==> src/rtl/conv_accum_if.sv <==
// Bundle of the stream, memory and status signals of conv_accum_stage.
// slave is the stage side; master is the surrounding core/memory/sink side.
interface conv_accum_if #(
    parameter int unsigned DataWidth = 32,
    parameter int unsigned AddrWidth = 4
);
    logic                 bypass;
    logic [DataWidth-1:0] conv_in;
    logic                 conv_valid;
    logic                 accum_request;
    logic [DataWidth-1:0] accum_in;
    logic                 accum_valid;
    logic [DataWidth-1:0] result_out;
    logic                 result_valid;
    logic                 result_ready;
    logic [AddrWidth:0]   fifo_count;
    logic                 overflow_err;
    logic                 protocol_err;
    logic                 sat_flag;

    modport slave (
        input  bypass, conv_in, conv_valid, accum_in, accum_valid, result_ready,
        output accum_request, result_out, result_valid, fifo_count,
               overflow_err, protocol_err, sat_flag
    );

    modport master (
        output bypass, conv_in, conv_valid, accum_in, accum_valid, result_ready,
        input  accum_request, result_out, result_valid, fifo_count,
               overflow_err, protocol_err, sat_flag
    );
endinterface

==> src/rtl/conv_accum_stage.sv <==
// Partial-sum accumulation stage: buffers conv results, fetches matching partial
// sums from memory, adds them (optionally saturating) or bypasses, with backpressure.
module conv_accum_stage #(
    parameter int unsigned DataWidth = 32,
    parameter int unsigned FifoDepth = 16,
    parameter int unsigned AddrWidth = 4,
    parameter int unsigned Saturate  = 1
) (
    input logic        clk,
    input logic        rst,
    conv_accum_if.slave bus
);
    localparam int unsigned CountWidth = AddrWidth + 1;
    localparam int unsigned SumWidth   = DataWidth + 1;
    localparam bit          SatEn      = (Saturate != 0);

    logic [DataWidth-1:0]  mem [FifoDepth];
    logic [AddrWidth-1:0]  wr_ptr;
    logic [AddrWidth-1:0]  rd_ptr;
    logic [CountWidth-1:0] count;
    logic [DataWidth-1:0]  result_q;
    logic                  result_valid_q;
    logic                  overflow_q;
    logic                  protocol_q;
    logic                  sat_q;

    logic                  nonempty;
    logic                  full;
    logic                  free;
    logic                  request;
    logic                  pop;
    logic                  push;
    logic                  sum_ovf;
    logic [DataWidth-1:0]  head;
    logic [SumWidth-1:0]   sum_full;
    logic [DataWidth-1:0]  add_result;
    logic [DataWidth-1:0]  pop_value;

    assign head     = mem[rd_ptr];
    assign nonempty = (count != '0);
    assign full     = (count == CountWidth'(FifoDepth));
    assign free     = !result_valid_q || bus.result_ready;
    assign request  = !bus.bypass && nonempty && free;
    assign pop      = bus.bypass ? (nonempty && free) : (bus.accum_valid && request);
    assign push     = bus.conv_valid && (!full || pop);

    // Sign-extended add; overflow shows as disagreement of the top two sum bits.
    assign sum_full = {head[DataWidth-1], head} + {bus.accum_in[DataWidth-1], bus.accum_in};
    assign sum_ovf  = sum_full[DataWidth] ^ sum_full[DataWidth-1];

    always_comb begin
        add_result = sum_full[DataWidth-1:0];
        if (SatEn && sum_ovf) begin
            add_result = sum_full[DataWidth] ? {1'b1, {(DataWidth-1){1'b0}}}
                                             : {1'b0, {(DataWidth-1){1'b1}}};
        end
        pop_value = bus.bypass ? head : add_result;
    end

    // Storage array carries no reset; validity is tracked by the pointers and count.
    always_ff @(posedge clk) begin
        if (push) begin
            mem[wr_ptr] <= bus.conv_in;
        end
    end

    always_ff @(posedge clk or posedge rst) begin
        if (rst) begin
            wr_ptr <= '0;
            rd_ptr <= '0;
            count  <= '0;
        end else begin
            if (push) begin
                wr_ptr <= wr_ptr + AddrWidth'(1);
            end
            if (pop) begin
                rd_ptr <= rd_ptr + AddrWidth'(1);
            end
            case ({push, pop})
                2'b10:   count <= count + CountWidth'(1);
                2'b01:   count <= count - CountWidth'(1);
                default: count <= count;
            endcase
        end
    end

    always_ff @(posedge clk or posedge rst) begin
        if (rst) begin
            result_q       <= '0;
            result_valid_q <= 1'b0;
        end else if (pop) begin
            result_q       <= pop_value;
            result_valid_q <= 1'b1;
        end else if (result_valid_q && bus.result_ready) begin
            result_valid_q <= 1'b0;
        end
    end

    // Sticky error and saturation flags, cleared only by reset.
    always_ff @(posedge clk or posedge rst) begin
        if (rst) begin
            overflow_q <= 1'b0;
            protocol_q <= 1'b0;
            sat_q      <= 1'b0;
        end else begin
            if (bus.conv_valid && !push) begin
                overflow_q <= 1'b1;
            end
            if (bus.accum_valid && !request) begin
                protocol_q <= 1'b1;
            end
            if (SatEn && pop && !bus.bypass && sum_ovf) begin
                sat_q <= 1'b1;
            end
        end
    end

    assign bus.accum_request = request;
    assign bus.result_out    = result_q;
    assign bus.result_valid  = result_valid_q;
    assign bus.fifo_count    = count;
    assign bus.overflow_err  = overflow_q;
    assign bus.protocol_err  = protocol_q;
    assign bus.sat_flag      = sat_q;
endmodule

==> src/flat_wrapper.sv <==
// flat-port wrapper written by rule: the top's interface ports become plain ports
module conv_accum_stage_flat 
#(
    parameter int unsigned DataWidth = 32,
    parameter int unsigned FifoDepth = 16,
    parameter int unsigned AddrWidth = 4,
    parameter int unsigned Saturate  = 1
)
  (clk, rst, bus_bypass, bus_conv_in, bus_conv_valid, bus_accum_in, bus_accum_valid, bus_result_ready, bus_accum_request, bus_result_out, bus_result_valid, bus_fifo_count, bus_overflow_err, bus_protocol_err, bus_sat_flag);
  conv_accum_if #(.DataWidth(DataWidth), .AddrWidth(AddrWidth)) bus_i ();
  input logic clk;
  input logic rst;
  input wire logic [$bits(bus_i.bypass)-1:0] bus_bypass;
  input wire logic [$bits(bus_i.conv_in)-1:0] bus_conv_in;
  input wire logic [$bits(bus_i.conv_valid)-1:0] bus_conv_valid;
  input wire logic [$bits(bus_i.accum_in)-1:0] bus_accum_in;
  input wire logic [$bits(bus_i.accum_valid)-1:0] bus_accum_valid;
  input wire logic [$bits(bus_i.result_ready)-1:0] bus_result_ready;
  output wire logic [$bits(bus_i.accum_request)-1:0] bus_accum_request;
  output wire logic [$bits(bus_i.result_out)-1:0] bus_result_out;
  output wire logic [$bits(bus_i.result_valid)-1:0] bus_result_valid;
  output wire logic [$bits(bus_i.fifo_count)-1:0] bus_fifo_count;
  output wire logic [$bits(bus_i.overflow_err)-1:0] bus_overflow_err;
  output wire logic [$bits(bus_i.protocol_err)-1:0] bus_protocol_err;
  output wire logic [$bits(bus_i.sat_flag)-1:0] bus_sat_flag;
  assign bus_i.bypass = bus_bypass;
  assign bus_i.conv_in = bus_conv_in;
  assign bus_i.conv_valid = bus_conv_valid;
  assign bus_i.accum_in = bus_accum_in;
  assign bus_i.accum_valid = bus_accum_valid;
  assign bus_i.result_ready = bus_result_ready;
  assign bus_accum_request = bus_i.accum_request;
  assign bus_result_out = bus_i.result_out;
  assign bus_result_valid = bus_i.result_valid;
  assign bus_fifo_count = bus_i.fifo_count;
  assign bus_overflow_err = bus_i.overflow_err;
  assign bus_protocol_err = bus_i.protocol_err;
  assign bus_sat_flag = bus_i.sat_flag;
  conv_accum_stage #(.DataWidth(DataWidth), .FifoDepth(FifoDepth), .AddrWidth(AddrWidth), .Saturate(Saturate)) u_core (.clk(clk), .rst(rst), .bus(bus_i));
endmodule
==> config.mk <==
export PLATFORM = ihp-sg13g2
export DESIGN_NAME = conv_accum_stage_flat
export DESIGN_NICKNAME = d
export VERILOG_FILES = /design/src/rtl/conv_accum_if.sv /design/src/rtl/conv_accum_stage.sv /design/src/flat_wrapper.sv
export SDC_FILE = /design/constraint.sdc
export NUM_CORES = 1
export LEC_CHECK = 0
export BUFFER_PORTS_ARGS = -buffer_cell sg13g2_buf_4
export CAP_MARGIN = 20
export CORE_MARGIN = 24
export CORE_UTILIZATION = 41
export DETAILED_ROUTE_END_ITERATION = 8
export GPL_ROUTABILITY_DRIVEN = 0
export HOLD_SLACK_MARGIN = 0.05
export PLACE_DENSITY = 0.56
export SYNTH_ARGS = -nofsm -noshare
export SYNTH_HDL_FRONTEND = slang
export SYNTH_SLANG_ARGS = --single-unit
==> constraint.sdc <==
create_clock -name clk -period 4.61 [get_ports clk]
set_input_delay 0.6915 -clock clk [delete_from_list [all_inputs] [get_ports clk]]
set_output_delay 0.6915 -clock clk [all_outputs]
set_load 0.005 [all_outputs]
==> results of run 1 <==
-- logic make-up after synthesis --
family          count (synthesis)  share of synthesized area
mux                           693                     0.3080
flops                         561                     0.5431
simple gates                  302                    0.05260
buf+inv                       301                    0.05102
compound gates                156                    0.03110
xor+xnor                       49                    0.01405
other cells                     1                  0.0001434
-- power by group --
| part | internal (mW) | total [mW] | switching (mW) |
|---|---|---|---|
| Combinational | 4.25 | 7.92 | 3.67 |
| Sequential | 9.73 | 10.6 | 0.826 |
| Clock | 3.08 | 4.62 | 1.53 |
-- stage by stage --
| stage | setup TNS (ns) | utilization | hold WS, ns | std cells | power (mW) |
|---|---|---|---|---|---|
| after floorplan | 0 | - | 0.2670 | 2574 | 16.44 |
| after global placement | 0 | 0.4552 | 0.2763 | 2685 | 18.39 |
| after detailed placement | 0 | 0.4552 | 0.2778 | 2685 | 18.50 |
| after CTS | 0 | 0.4917 | 0.2853 | 2784 | 23.16 |
| after global routing | -0.02466 | 0.4920 | 0.3020 | 2786 | 24.15 |
| final | 0 | 0.4920 | 0.2920 | 2787 | 23.09 |
-- sequential cells by signal (all words and copies together), names as in the netlist --
signal                   count
u_core.bus.fifo_count        5
u_core.bus.overflow_err      1
u_core.bus.protocol_err      1
u_core.bus.result_out       32
u_core.bus.result_valid      1
u_core.bus.sat_flag          1
u_core.mem                 512
u_core.rd_ptr                4
u_core.wr_ptr                4
-- worst paths after layout --
check                                                   endpoint  depth (start not counted)                           startpoint
min in group asynchronous   u_core.bus.result_out[9]$_DFFE_PP0P_                          2                                  rst
min                          u_core.bus.protocol_err$_DFFE_PP0P_                          2  u_core.bus.protocol_err$_DFFE_PP0P_
min reg2reg                  u_core.bus.protocol_err$_DFFE_PP0P_                          2  u_core.bus.protocol_err$_DFFE_PP0P_
max reg2reg                u_core.bus.result_out[25]$_DFFE_PP0P_                         22         u_core.rd_ptr[1]$_DFFE_PP0P_
max                        u_core.bus.result_out[25]$_DFFE_PP0P_                         22         u_core.rd_ptr[1]$_DFFE_PP0P_
max in group asynchronous           u_core.rd_ptr[3]$_DFFE_PP0P_                          4                                  rst
-- layout make-up --
cell class / instances / area share
sequential: 561 / 0.4578
multi-input combinational: 1200 / 0.3422
clock buffer: 98 / 0.07404
tie: 512 / 0.06189
timing repair buffer: 363 / 0.05926
inverter: 51 / 0.004624
clock inverter: 1 / 0.00009066
antenna: 1 / 0.00009066
-- repair_timing --
action,4_1_cts,5_1_grt
hold endpoints to repair,0,0
gates resized for setup,0,2
setup buffers,0,2
hold buffers,0,0
endpoints found under the setup margin,0,4
-- synthesized netlist by cell type, types with 7 or more instances --
master	instances	area [um^2]
buf_2	17	154.2
or2_1	15	136.1
o21ai_1	66	598.8
xor2_1	15	217.7
a221oi_1	11	159.7
and2_1	21	190.5
buf_4	22	319.3
xnor2_1	34	493.5
mux2_1	542	9834
a22oi_1	31	336.3
buf_8	16	377.4
inv_1	51	277.6
nor2_1	65	471.7
dfrbpq_1	561	27480
a21o_1	12	152.4
or3_1	7	88.91
nand3_1	21	190.5
nor3_1	27	244.9
a21oi_1	36	326.6
mux4_1	151	5753
nand2_1	65	471.7
nand2b_1	25	226.8
nor2b_1	21	190.5
nor4_1	12	130.6
buf_1	194	1408
-- per-layer routing --
metal	GRT usage	wire (um)	vias to the layer above
Metal1	-	-	8925
Metal2	0.2002	55080	8227
Metal3	0.1423	48250	189
Metal4	0.0006549	1176	2
Metal5	0	7	-
-- tightest hold or removal path, delay by kind of cell, from the launching register on --
kind	cells	cell delay, ns
buf+inv	1	0.04
compound gates	1	0.04
flops	1	0.18
==> results_tabular.tex, run 1 <==
\begin{tabular}{lr}
\hline
Metric & Value \\
\hline
\multicolumn{2}{l}{\textbf{Worst setup path}} \\
Required time reported for the critical path endpoint & 4.82 ns \\
Startpoint type of the worst setup path & register \\
Register-to-register path setup slack & 0.24 ns \\
Gate family responsible for the most delay along the worst path & simple AND/OR/NAND/NOR gates \\
Critical-path cell list & buf\_8, buf\_2, buf\_2, buf\_1, mux4\_1, mux4\_1, nor2\_1, nor4\_2, and4\_1, nor4\_2, a221oi\_1, buf\_1, nor3\_1, nor4\_1, a221oi\_1, nand3b\_1, a21oi\_1, buf\_1, buf\_1, nor3\_1, o21ai\_1, nand3\_1 \\
Maximum cell stage delay along the critical path & 0.35 ns \\
Max Fanout on Critical Path & 8 \\
Type of the worst setup path & register to register \\
CP arrival & 4.58 ns \\
Total buffers and inverters traversed by the critical path & 7 \\
Kind of end point of the critical path & register \\
Cell type of the slowest stage on the worst timing path & mux4\_1 \\
Cell mode on critical path & buf\_1 \\
\multicolumn{2}{l}{\textbf{Placement}} \\
HPWL reported at the end of detailed placement & 79.36 mm \\
Port Buffer Count & 111 \\
Worst setup slack before clock tree synthesis & 0.3197 ns \\
Instance area after placement & 0.05554 mm\^{}2 \\
\multicolumn{2}{l}{\textbf{Power}} \\
PD cells & 384.6 mW/mm\^{}2 \\
Leakage Power & 4305 nW \\
Maximum resistive drop on vdd & 7.198 mV \\
\multicolumn{2}{l}{\textbf{Die}} \\
Floorplan die width & 399.3 um \\
Area of the placeable core & 0.1220 mm\^{}2 \\
Overall die height & 399.3 um \\
Top-level I/O count & 112 \\
Initial cell density of the core & 0.4147 \\
Total Die Area & 0.1595 mm\^{}2 \\
Row count & 92 \\
Tapcells inserted & 0 \\
\multicolumn{2}{l}{\textbf{Drt}} \\
Wire per inst & 37.50 um \\
Iteration-0 DRC count of the detailed router & 698 \\
Remaining design rule violation count & 0 \\
Post-route antenna net violation count & 0 \\
Number of detailed-route iterations in the first pass & 5 \\
Final wirelength & 104.5 mm \\
Vias & 17340 \\
Ratio of routed vias to standard cells & 6.223 \\
\multicolumn{2}{l}{\textbf{Run}} \\
Number of maximum-capacitance violations & 0 \\
\multicolumn{2}{l}{\textbf{Timing}} \\
Setup clock skew after layout & 0.01611 ns \\
Final-report setup violation count & 0 \\
Final min period & 4.365 ns \\
Portion of the clock cycle consumed by the worst path in the final layout & 0.9469 \\
Measured slew at the worst slew-check pin & 1.011 ns \\
Pins over their fanout limit & 1 \\
Final-report hold violation count & 0 \\
Max Transition Viols Final & 0 \\
Final Worst Setup Slack & 0.2446 ns \\
Max Fclk & 229.1 MHz \\
Relative slew slack & 0.5967 \\
\multicolumn{2}{l}{\textbf{Layout}} \\
Share of cells above drive strength 1 & 0.09189 \\
Final instance area & 0.06004 mm\^{}2 \\
Total of fill cells in the finished design & 6536 \\
Most frequent cells in the layout & dfrbpq\_1, mux2\_1, tiehi, buf\_1, mux4\_1 \\
Most common cell after layout, fill and taps aside & dfrbpq\_1 \\
Combined area of the multi-input logic cells & 0.02055 mm\^{}2 \\
Layout net count & 2847 \\
Layout Area Growth over Synthesis & 18.63\% \\
Sequential cell area & 0.02748 mm\^{}2 \\
\multicolumn{2}{l}{\textbf{CTS}} \\
H-Tree Depth & 4 \\
Sink count of the clock tree & 561 \\
Clock buffer count from CTS & 88 \\
Library cell used as clock root buffer & buf\_16 \\
Skew-Pair Late Insertion Delay & 0.34 ns \\
CTS max path bufs & 3 \\
Clock transition at the registers of the reported paths & 0.03 ns \\
TritonCTS clock tree & built \\
\multicolumn{2}{l}{\textbf{Global routing}} \\
Pin count of the biggest net entering global routing & 17 \\
Number of global-route vias before repair & 19030 \\
Initial antenna violation count & 1 \\
GRT Residual Overflow & 0 \\
Global-route wire length before repair & 152.8 mm \\
Gr usage total & 0.08448 \\
\multicolumn{2}{l}{\textbf{Logic synthesis}} \\
Sequential-to-total area share from yosys stat & 0.5431 \\
Gate count of the mapped netlist & 2063 \\
FF+latch count, synth & 561 \\
Yosys synthesis warning count & 1 \\
Mean cell area of the mapped netlist & 24.53 um\^{}2 \\
Post-Syn Area & 0.05061 mm\^{}2 \\
Distinct cells, synth & 34 \\
Most used flip-flop cell after synthesis & dfrbpq\_1 \\
\multicolumn{2}{l}{\textbf{Run status}} \\
Status & finished, violations left \\
Violated checks & max-fanout violations \\
\multicolumn{2}{l}{\textbf{Min path}} \\
Worst min-delay path category & register to register \\
\hline
\end{tabular}
(Power assumes the default switching activity.)
==> run 2: changes to the inputs <==
--- a/config.mk
+++ b/config.mk
@@ -13,6 +13,7 @@
 export GPL_ROUTABILITY_DRIVEN = 0
 export HOLD_SLACK_MARGIN = 0.05
 export PLACE_DENSITY = 0.56
+export RECOVER_POWER = 100
 export SYNTH_ARGS = -nofsm -noshare
 export SYNTH_HDL_FRONTEND = slang
 export SYNTH_SLANG_ARGS = --single-unit
==> run 2 against run 1 <==
  * The flow still finishes with violations (max-fanout violations)
  * Hold slack lost 0.0079 ns
  * Design area shrank 0.16%
  * Highest routed layer is now Metal4
  * Setup slack gained 0.022 ns
==> results_tabular.tex, run 2 (same netlist as run 1, synthesis figures left out) <==
\begin{tabular}{lr}
\hline
Metric & Value \\
\hline
\multicolumn{2}{l}{\textbf{Run status}} \\
Status & finished, violations left (unchanged) \\
Violated checks & max-fanout violations (unchanged) \\
\multicolumn{2}{l}{\textbf{Global routing}} \\
Number of global-route vias before repair & 19030 (unchanged) \\
Global-route wire length before repair & 152.8 mm (unchanged) \\
Pin count of the biggest net entering global routing & 17 (unchanged) \\
Initial antenna violation count & 1 (unchanged) \\
Gr usage total & 0.08448 (unchanged) \\
GRT Residual Overflow & 0 (unchanged) \\
\multicolumn{2}{l}{\textbf{Drt}} \\
Post-route antenna net violation count & 0 (unchanged) \\
Wire per inst & 37.51 um (was 37.50 um) \\
Iteration-0 DRC count of the detailed router & 722 (was 698) \\
Remaining design rule violation count & 0 (unchanged) \\
Ratio of routed vias to standard cells & 6.239 (was 6.223) \\
Final wirelength & 104.6 mm (was 104.5 mm) \\
Vias & 17390 (was 17340) \\
Number of detailed-route iterations in the first pass & 4 (was 5) \\
\multicolumn{2}{l}{\textbf{Timing}} \\
Final-report setup violation count & 0 (unchanged) \\
Measured slew at the worst slew-check pin & 0.9656 ns (was 1.011 ns) \\
Max Transition Viols Final & 0 (unchanged) \\
Final min period & 4.343 ns (was 4.365 ns) \\
Final Worst Setup Slack & 0.2666 ns (was 0.2446 ns) \\
Pins over their fanout limit & 1 (unchanged) \\
Portion of the clock cycle consumed by the worst path in the final layout & 0.9422 (was 0.9469) \\
Relative slew slack & 0.6149 (was 0.5967) \\
Max Fclk & 230.2 MHz (was 229.1 MHz) \\
Setup clock skew after layout & 0.01862 ns (was 0.01611 ns) \\
Final-report hold violation count & 0 (unchanged) \\
\multicolumn{2}{l}{\textbf{Placement}} \\
Port Buffer Count & 111 (unchanged) \\
HPWL reported at the end of detailed placement & 79.36 mm (unchanged) \\
Worst setup slack before clock tree synthesis & 0.3197 ns (unchanged) \\
\multicolumn{2}{l}{\textbf{Die}} \\
Tapcells inserted & 0 (unchanged) \\
Floorplan die width & 399.3 um (unchanged) \\
Overall die height & 399.3 um (unchanged) \\
Total Die Area & 0.1595 mm\^{}2 (unchanged) \\
Area of the placeable core & 0.1220 mm\^{}2 (unchanged) \\
Top-level I/O count & 112 (unchanged) \\
Initial cell density of the core & 0.4147 (unchanged) \\
Row count & 92 (unchanged) \\
\multicolumn{2}{l}{\textbf{CTS}} \\
TritonCTS clock tree & built (unchanged) \\
Clock buffer count from CTS & 88 (unchanged) \\
CTS max path bufs & 3 (unchanged) \\
Skew-Pair Late Insertion Delay & 0.34 ns (about the same) \\
H-Tree Depth & 4 (unchanged) \\
Clock transition at the registers of the reported paths & 0.03 ns (about the same) \\
CTS Hold Buffers Added & 0 (unchanged) \\
Sink count of the clock tree & 561 (unchanged) \\
Library cell used as clock root buffer & buf\_16 (unchanged) \\
\multicolumn{2}{l}{\textbf{Power}} \\
Overall power consumption & 23.03 mW (was 23.09 mW) \\
Internal power & 17.01 mW (was 17.06 mW) \\
Switching Fraction & 0.2611 (was 0.2610) \\
Maximum resistive drop on vdd & 7.195 mV (was 7.198 mV) \\
Switching power total & 6.014 mW (was 6.027 mW) \\
PD cells & 384.3 mW/mm\^{}2 (was 384.6 mW/mm\^{}2) \\
Logic gate share of total power & 0.342 (was 0.343) \\
Clk network pwr share & 0.201 (was 0.200) \\
Proportion of power drawn by flip-flops and latches & 0.457 (about the same) \\
Leakage Power & 4301 nW (was 4305 nW) \\
\multicolumn{2}{l}{\textbf{Worst setup path}} \\
CP arrival & 4.56 ns (was 4.58 ns) \\
Type of the worst setup path & register to register (unchanged) \\
Worst-case reg-to-reg path depth & 23 (was 22) \\
Kind of end point of the critical path & register (unchanged) \\
Register-to-register path setup slack & 0.27 ns (was 0.24 ns) \\
Required time reported for the critical path endpoint & 4.83 ns (was 4.82 ns) \\
Max Fanout on Critical Path & 8 (unchanged) \\
Startpoint type of the worst setup path & register (unchanged) \\
\multicolumn{2}{l}{\textbf{Min path}} \\
Worst min-delay path category & register to register (unchanged) \\
Number of cells on the worst hold path & 2 (unchanged) \\
\multicolumn{2}{l}{\textbf{Layout}} \\
Layout Area Growth over Synthesis & 18.44\% (was 18.63\%) \\
Layout net count & 2847 (unchanged) \\
Share of cells above drive strength 1 & 0.06784 (was 0.09189) \\
Largest register FFs & 512 (unchanged) \\
Most frequent cells in the layout & dfrbpq\_1, mux2\_1, tiehi, buf\_1, mux4\_1 (unchanged) \\
Top reg by flops & u\_core.mem (unchanged) \\
Total of fill cells in the finished design & 6548 (was 6536) \\
Most common cell after layout, fill and taps aside & dfrbpq\_1 (unchanged) \\
\multicolumn{2}{l}{\textbf{Run}} \\
Number of maximum-capacitance violations & 0 (unchanged) \\
\hline
\end{tabular}
run 2: cell types whose count changed in the layout (fill, tap and decap cells not counted), sizes merged:
cell         change
dlygate4sd2     +36
buf             -36
run 2: worst paths after layout:
check | start | to
max in group asynchronous | rst | u_core.rd_ptr[3]$_DFFE_PP0P_
worst max register to register | u_core.rd_ptr[1]$_DFFE_PP0P_ | u_core.bus.result_out[25]$_DFFE_PP0P_
worst min-delay path | u_core.bus.protocol_err$_DFFE_PP0P_ | u_core.bus.protocol_err$_DFFE_PP0P_
worst max-delay path | u_core.rd_ptr[1]$_DFFE_PP0P_ | u_core.bus.result_out[25]$_DFFE_PP0P_
worst min register to register | u_core.bus.protocol_err$_DFFE_PP0P_ | u_core.bus.protocol_err$_DFFE_PP0P_
min in group asynchronous | rst | u_core.bus.result_out[9]$_DFFE_PP0P_
run 2: metrics by stage:
| step | cell area, um^2 | std cells | hold WS [ns] | utilization | TNS (ns) |
|---|---|---|---|---|---|
| floorplan | 54320 | 2574 | 0.2670 | - | 0 |
| global placement | 55540 | 2685 | 0.2763 | 0.4552 | 0 |
| detailed placement | 55540 | 2685 | 0.2778 | 0.4552 | 0 |
| CTS | 59990 | 2784 | 0.2853 | 0.4917 | 0 |
| global route | 59940 | 2786 | 0.2954 | 0.4912 | -0.02465 |
| finish | 59940 | 2787 | 0.2841 | 0.4912 | 0 |
run 2: area by class of cell:
cell class,instances,area [um^2],share of cell area
Antenna cell,1,5.443,0.00009081
Inverter,51,277.6,0.004631
Tie cell,512,3716,0.06199
Clock inverter,1,5.443,0.00009081
Sequential cell,561,27480,0.4585
Multi-Input combinational cell,1200,20540,0.3427
Timing Repair Buffer,363,3466,0.05782
Clock buffer,98,4445,0.07416
run 2: metal layers:
layer	track usage	vias up	wire (um)
Metal2	0.2002	8268	54810
Metal5	0	-	0
Metal1	-	8932	-
Metal4	0.0006549	0	1256
Metal3	0.1423	189	48480
run 2: critical path, cell delays in order, from the launching register on:
cell and delay [ns]:
dfrbpq_1 0.33, buf_8 0.16, buf_2 0.16, buf_2 0.22
mux4_1 0.22, mux2_1 0.14, mux2_1 0.23, a22oi_1 0.14
a221oi_1 0.14, o21ai_1 0.14, a21oi_1 0.10, nor4_2 0.24
a221oi_1 0.24, buf_1 0.18, nor3_1 0.23, nor4_1 0.12
a221oi_1 0.19, nand3b_1 0.21, a21oi_1 0.19, buf_1 0.17
buf_1 0.17, nor3_1 0.08, o21ai_1 0.11, nand3_1 0.09
run 2: timing repair:
| action | in CTS | in global routing |
|---|---|---|
| setup endpoints to repair | 0 | 4 |
| setup buffers | 0 | 2 |
| resized for setup | 0 | 2 |
run 2: power groups by stage:
stage / Clock (mW) / Sequential [mW] / Combinational, mW
floorplan: 0 / 10.2 / 6.20
global placement: 0 / 10.6 / 7.83
detailed placement: 0 / 10.6 / 7.88
CTS: 4.66 / 10.6 / 7.94
global route: 4.84 / 10.7 / 8.54
finish: 4.62 / 10.5 / 7.88
==> run 3: changes to the inputs <==
--- a/config.mk
+++ b/config.mk
@@ -8,12 +8,14 @@
 export BUFFER_PORTS_ARGS = -buffer_cell sg13g2_buf_4
 export CAP_MARGIN = 20
 export CORE_MARGIN = 24
-export CORE_UTILIZATION = 41
+export CORE_UTILIZATION = 25
 export DETAILED_ROUTE_END_ITERATION = 8
 export GPL_ROUTABILITY_DRIVEN = 0
 export HOLD_SLACK_MARGIN = 0.05
-export PLACE_DENSITY = 0.56
+export MAX_ROUTING_LAYER = Metal4
+export PLACE_DENSITY = 0.38
 export RECOVER_POWER = 100
+export SKIP_LAST_GASP = 1
 export SYNTH_ARGS = -nofsm -noshare
 export SYNTH_HDL_FRONTEND = slang
 export SYNTH_SLANG_ARGS = --single-unit
==> run 3 against run 2 <==
  * Wire length up 16%
  * Critical path type unchanged
  * Die area grew 55%
  * Via count shrank 1.1%
  * Clock-buffer cell count unchanged
  * The run still ends with max-fanout violations unresolved
  * Non-clock buffer count up 12
==> results_tabular.tex, run 3 (same netlist as run 1, synthesis figures left out) <==
\begin{tabular}{lr}
\hline
Metric & Value \\
\hline
\multicolumn{2}{l}{\textbf{Run status}} \\
Status & finished, violations left (unchanged) \\
Violated checks & max-fanout violations (unchanged) \\
\multicolumn{2}{l}{\textbf{CTS}} \\
Library cell used as clock root buffer & buf\_16 (unchanged) \\
TritonCTS clock tree & built (unchanged) \\
Clock transition at the registers of the reported paths & 0.03 ns (about the same) \\
Clock buffer count from CTS & 88 (unchanged) \\
Skew-Pair Late Insertion Delay & 0.36 ns (was 0.34 ns) \\
H-Tree Depth & 4 (unchanged) \\
Sink count of the clock tree & 561 (unchanged) \\
CTS Hold Buffers Added & 0 (unchanged) \\
CTS max path bufs & 3 (unchanged) \\
\multicolumn{2}{l}{\textbf{Timing}} \\
Max Fclk & 237.7 MHz (was 230.2 MHz) \\
Final Hold Slack & 0.2787 ns (was 0.2841 ns) \\
Setup clock skew after layout & 0.01914 ns (was 0.01862 ns) \\
Measured slew at the worst slew-check pin & 0.9357 ns (was 0.9656 ns) \\
Unrepaired setup endpoints after global routing & false \\
Final min period & 4.208 ns (was 4.343 ns) \\
Portion of the clock cycle consumed by the worst path in the final layout & 0.9127 (was 0.9422) \\
Pins over their fanout limit & 1 (unchanged) \\
Final-report setup violation count & 0 (unchanged) \\
Final-report hold violation count & 0 (unchanged) \\
Relative slew slack & 0.6268 (was 0.6149) \\
Max Transition Viols Final & 0 (unchanged) \\
Total Negative Setup Slacks & 0 ns (unchanged) \\
\multicolumn{2}{l}{\textbf{Placement}} \\
HPWL reported at the end of detailed placement & 91.04 mm (was 79.36 mm) \\
Port Buffer Count & 111 (unchanged) \\
Instance area after placement & 0.05561 mm\^{}2 (was 0.05554 mm\^{}2) \\
Total placed cells including tap cells & 2692 (was 2685) \\
\multicolumn{2}{l}{\textbf{Layout}} \\
Most frequent cells in the layout & dfrbpq\_1, mux2\_1, tiehi, buf\_1, mux4\_1 (unchanged) \\
Number of non-filler instances in the completed layout & 2798 (was 2787) \\
Layout net count & 2859 (was 2847) \\
Share of cells above drive strength 1 & 0.07291 (was 0.06784) \\
Number of diodes added for antenna fixing & 0 (was 1) \\
Total of fill cells in the finished design & 12830 (was 6548) \\
Layout Area Growth over Synthesis & 18.61\% (was 18.44\%) \\
Largest register FFs & 512 (unchanged) \\
Most common cell after layout, fill and taps aside & dfrbpq\_1 (unchanged) \\
Final instance area & 0.06003 mm\^{}2 (was 0.05994 mm\^{}2) \\
Top reg by flops & u\_core.mem (unchanged) \\
\multicolumn{2}{l}{\textbf{Global routing}} \\
Pin count of the biggest net entering global routing & 17 (unchanged) \\
Gr usage total & 0.08652 (was 0.08448) \\
Global-route wire length before repair & 171.3 mm (was 152.8 mm) \\
Initial antenna violation count & 0 (was 1) \\
GRT Residual Overflow & 0 (unchanged) \\
Number of global-route vias before repair & 19280 (was 19030) \\
\multicolumn{2}{l}{\textbf{Die}} \\
Initial cell density of the core & 0.2523 (was 0.4147) \\
Total Die Area & 0.2479 mm\^{}2 (was 0.1595 mm\^{}2) \\
Top-level I/O count & 112 (unchanged) \\
Floorplan die width & 497.9 um (was 399.3 um) \\
Area of the placeable core & 0.2006 mm\^{}2 (was 0.1220 mm\^{}2) \\
Tapcells inserted & 0 (unchanged) \\
Row count & 118 (was 92) \\
Overall die height & 497.9 um (was 399.3 um) \\
\multicolumn{2}{l}{\textbf{Min path}} \\
Worst min-delay path category & register to register (unchanged) \\
Launch instance of the worst min-delay path & u\_core.bus.protocol\_err\$\_DFFE\_PP0P\_ (unchanged) \\
Number of cells on the worst hold path & 2 (unchanged) \\
\multicolumn{2}{l}{\textbf{Drt}} \\
Post-route antenna net violation count & 0 (unchanged) \\
Iteration-0 DRC count of the detailed router & 641 (was 722) \\
Wire per inst & 43.24 um (was 37.51 um) \\
Vias & 17200 (was 17390) \\
Final wirelength & 121.0 mm (was 104.6 mm) \\
Remaining design rule violation count & 0 (unchanged) \\
Ratio of routed vias to standard cells & 6.148 (was 6.239) \\
Number of detailed-route iterations in the first pass & 4 (unchanged) \\
\multicolumn{2}{l}{\textbf{Power}} \\
PD cells & 386.9 mW/mm\^{}2 (was 384.3 mW/mm\^{}2) \\
Leakage Power & 9177 nW (was 4301 nW) \\
Maximum resistive drop on vdd & 4.881 mV (was 7.195 mV) \\
\multicolumn{2}{l}{\textbf{Worst setup path}} \\
Launch point of the worst path & u\_core.rd\_ptr[1]\$\_DFFE\_PP0P\_ (unchanged) \\
Worst-case reg-to-reg path depth & 22 (was 23) \\
CP arrival & 4.44 ns (was 4.56 ns) \\
R2r startpoint & u\_core.rd\_ptr[1]\$\_DFFE\_PP0P\_ (unchanged) \\
Kind of end point of the critical path & register (unchanged) \\
Required time reported for the critical path endpoint & 4.84 ns (was 4.83 ns) \\
Register-to-register path setup slack & 0.40 ns (was 0.27 ns) \\
Startpoint type of the worst setup path & register (unchanged) \\
Max Fanout on Critical Path & 8 (unchanged) \\
Type of the worst setup path & register to register (unchanged) \\
\multicolumn{2}{l}{\textbf{Run}} \\
Number of maximum-capacitance violations & 0 (unchanged) \\
\hline
\end{tabular}
-- run 3: cell types whose count changed in the layout (fill, tap and decap cells not counted), sizes merged --
cell         delta
antennanp       -1
buf            +18
dlygate4sd2     -6
-- run 3: area by class of cell --
class                   count  area, um^2  area share
flip-flops and latches    561       27480      0.4579
multi-input cells        1200       20550      0.3423
inverters                  51       277.6    0.004625
clock inverters             1       5.443  0.00009068
clock buffers              98        4445     0.07405
repair buffers            375        3551     0.05915
tie cells                 512        3716     0.06190
-- run 3: report_power, final --
group	internal [mW]	switching (mW)
registers	9.73	0.820
clock network	3.09	1.59
logic	4.24	3.75
-- run 3: what timing repair did --
| action | 4_1_cts | 5_1_grt |
|---|---|---|
| endpoints found under the setup margin | 0 | 30 |
| endpoints found under the hold margin | 0 | 0 |
| resized for setup | 0 | 9 |
| setup buffers | 0 | 7 |
-- run 3: worst paths after layout --
path | end
min | u_core.bus.protocol_err$_DFFE_PP0P_
max in group asynchronous | u_core.bus.result_out[11]$_DFFE_PP0P_
min in group asynchronous | u_core.bus.protocol_err$_DFFE_PP0P_
min reg2reg | u_core.bus.protocol_err$_DFFE_PP0P_
max | u_core.bus.result_out[4]$_DFFE_PP0P_
max reg2reg | u_core.bus.result_out[4]$_DFFE_PP0P_
-- run 3: worst max-delay path, cell delays in order, from the launching register on --
cell	delay, ns
dfrbpq_1	0.29
buf_4	0.22
buf_4	0.17
buf_2	0.19
buf_1	0.19
mux4_1	0.18
mux4_1	0.32
a21o_1	0.15
o21ai_1	0.09
a21oi_1	0.10
nor4_2	0.28
a221oi_1	0.22
buf_2	0.16
o21ai_1	0.17
nand4_1	0.16
a221oi_1	0.21
nand3b_1	0.19
a21oi_1	0.11
buf_1	0.16
buf_1	0.21
o21ai_1	0.14
a22oi_1	0.11
o21ai_1	0.07
-- run 3: per-stage QoR --
stage,setup slack [ns],power [mW],utilization
global route,0.005510,24.48,0.2992
CTS,0.1343,23.48,0.2994
finish,0.4023,23.23,0.2992
floorplan,1.323,16.44,-
global placement,0.1755,18.69,0.2772
detailed placement,0.1523,18.72,0.2772
-- run 3: routing by layer --
| layer | wire [um] | global-route usage | up-vias |
|---|---|---|---|
| Metal3 | 54680 | 0.1046 | 128 |
| Metal1 | - | - | 8960 |
| Metal4 | 892 | 0.0002985 | 0 |
| Metal5 | 0 | - | - |
| Metal2 | 65400 | 0.1502 | 8114 |
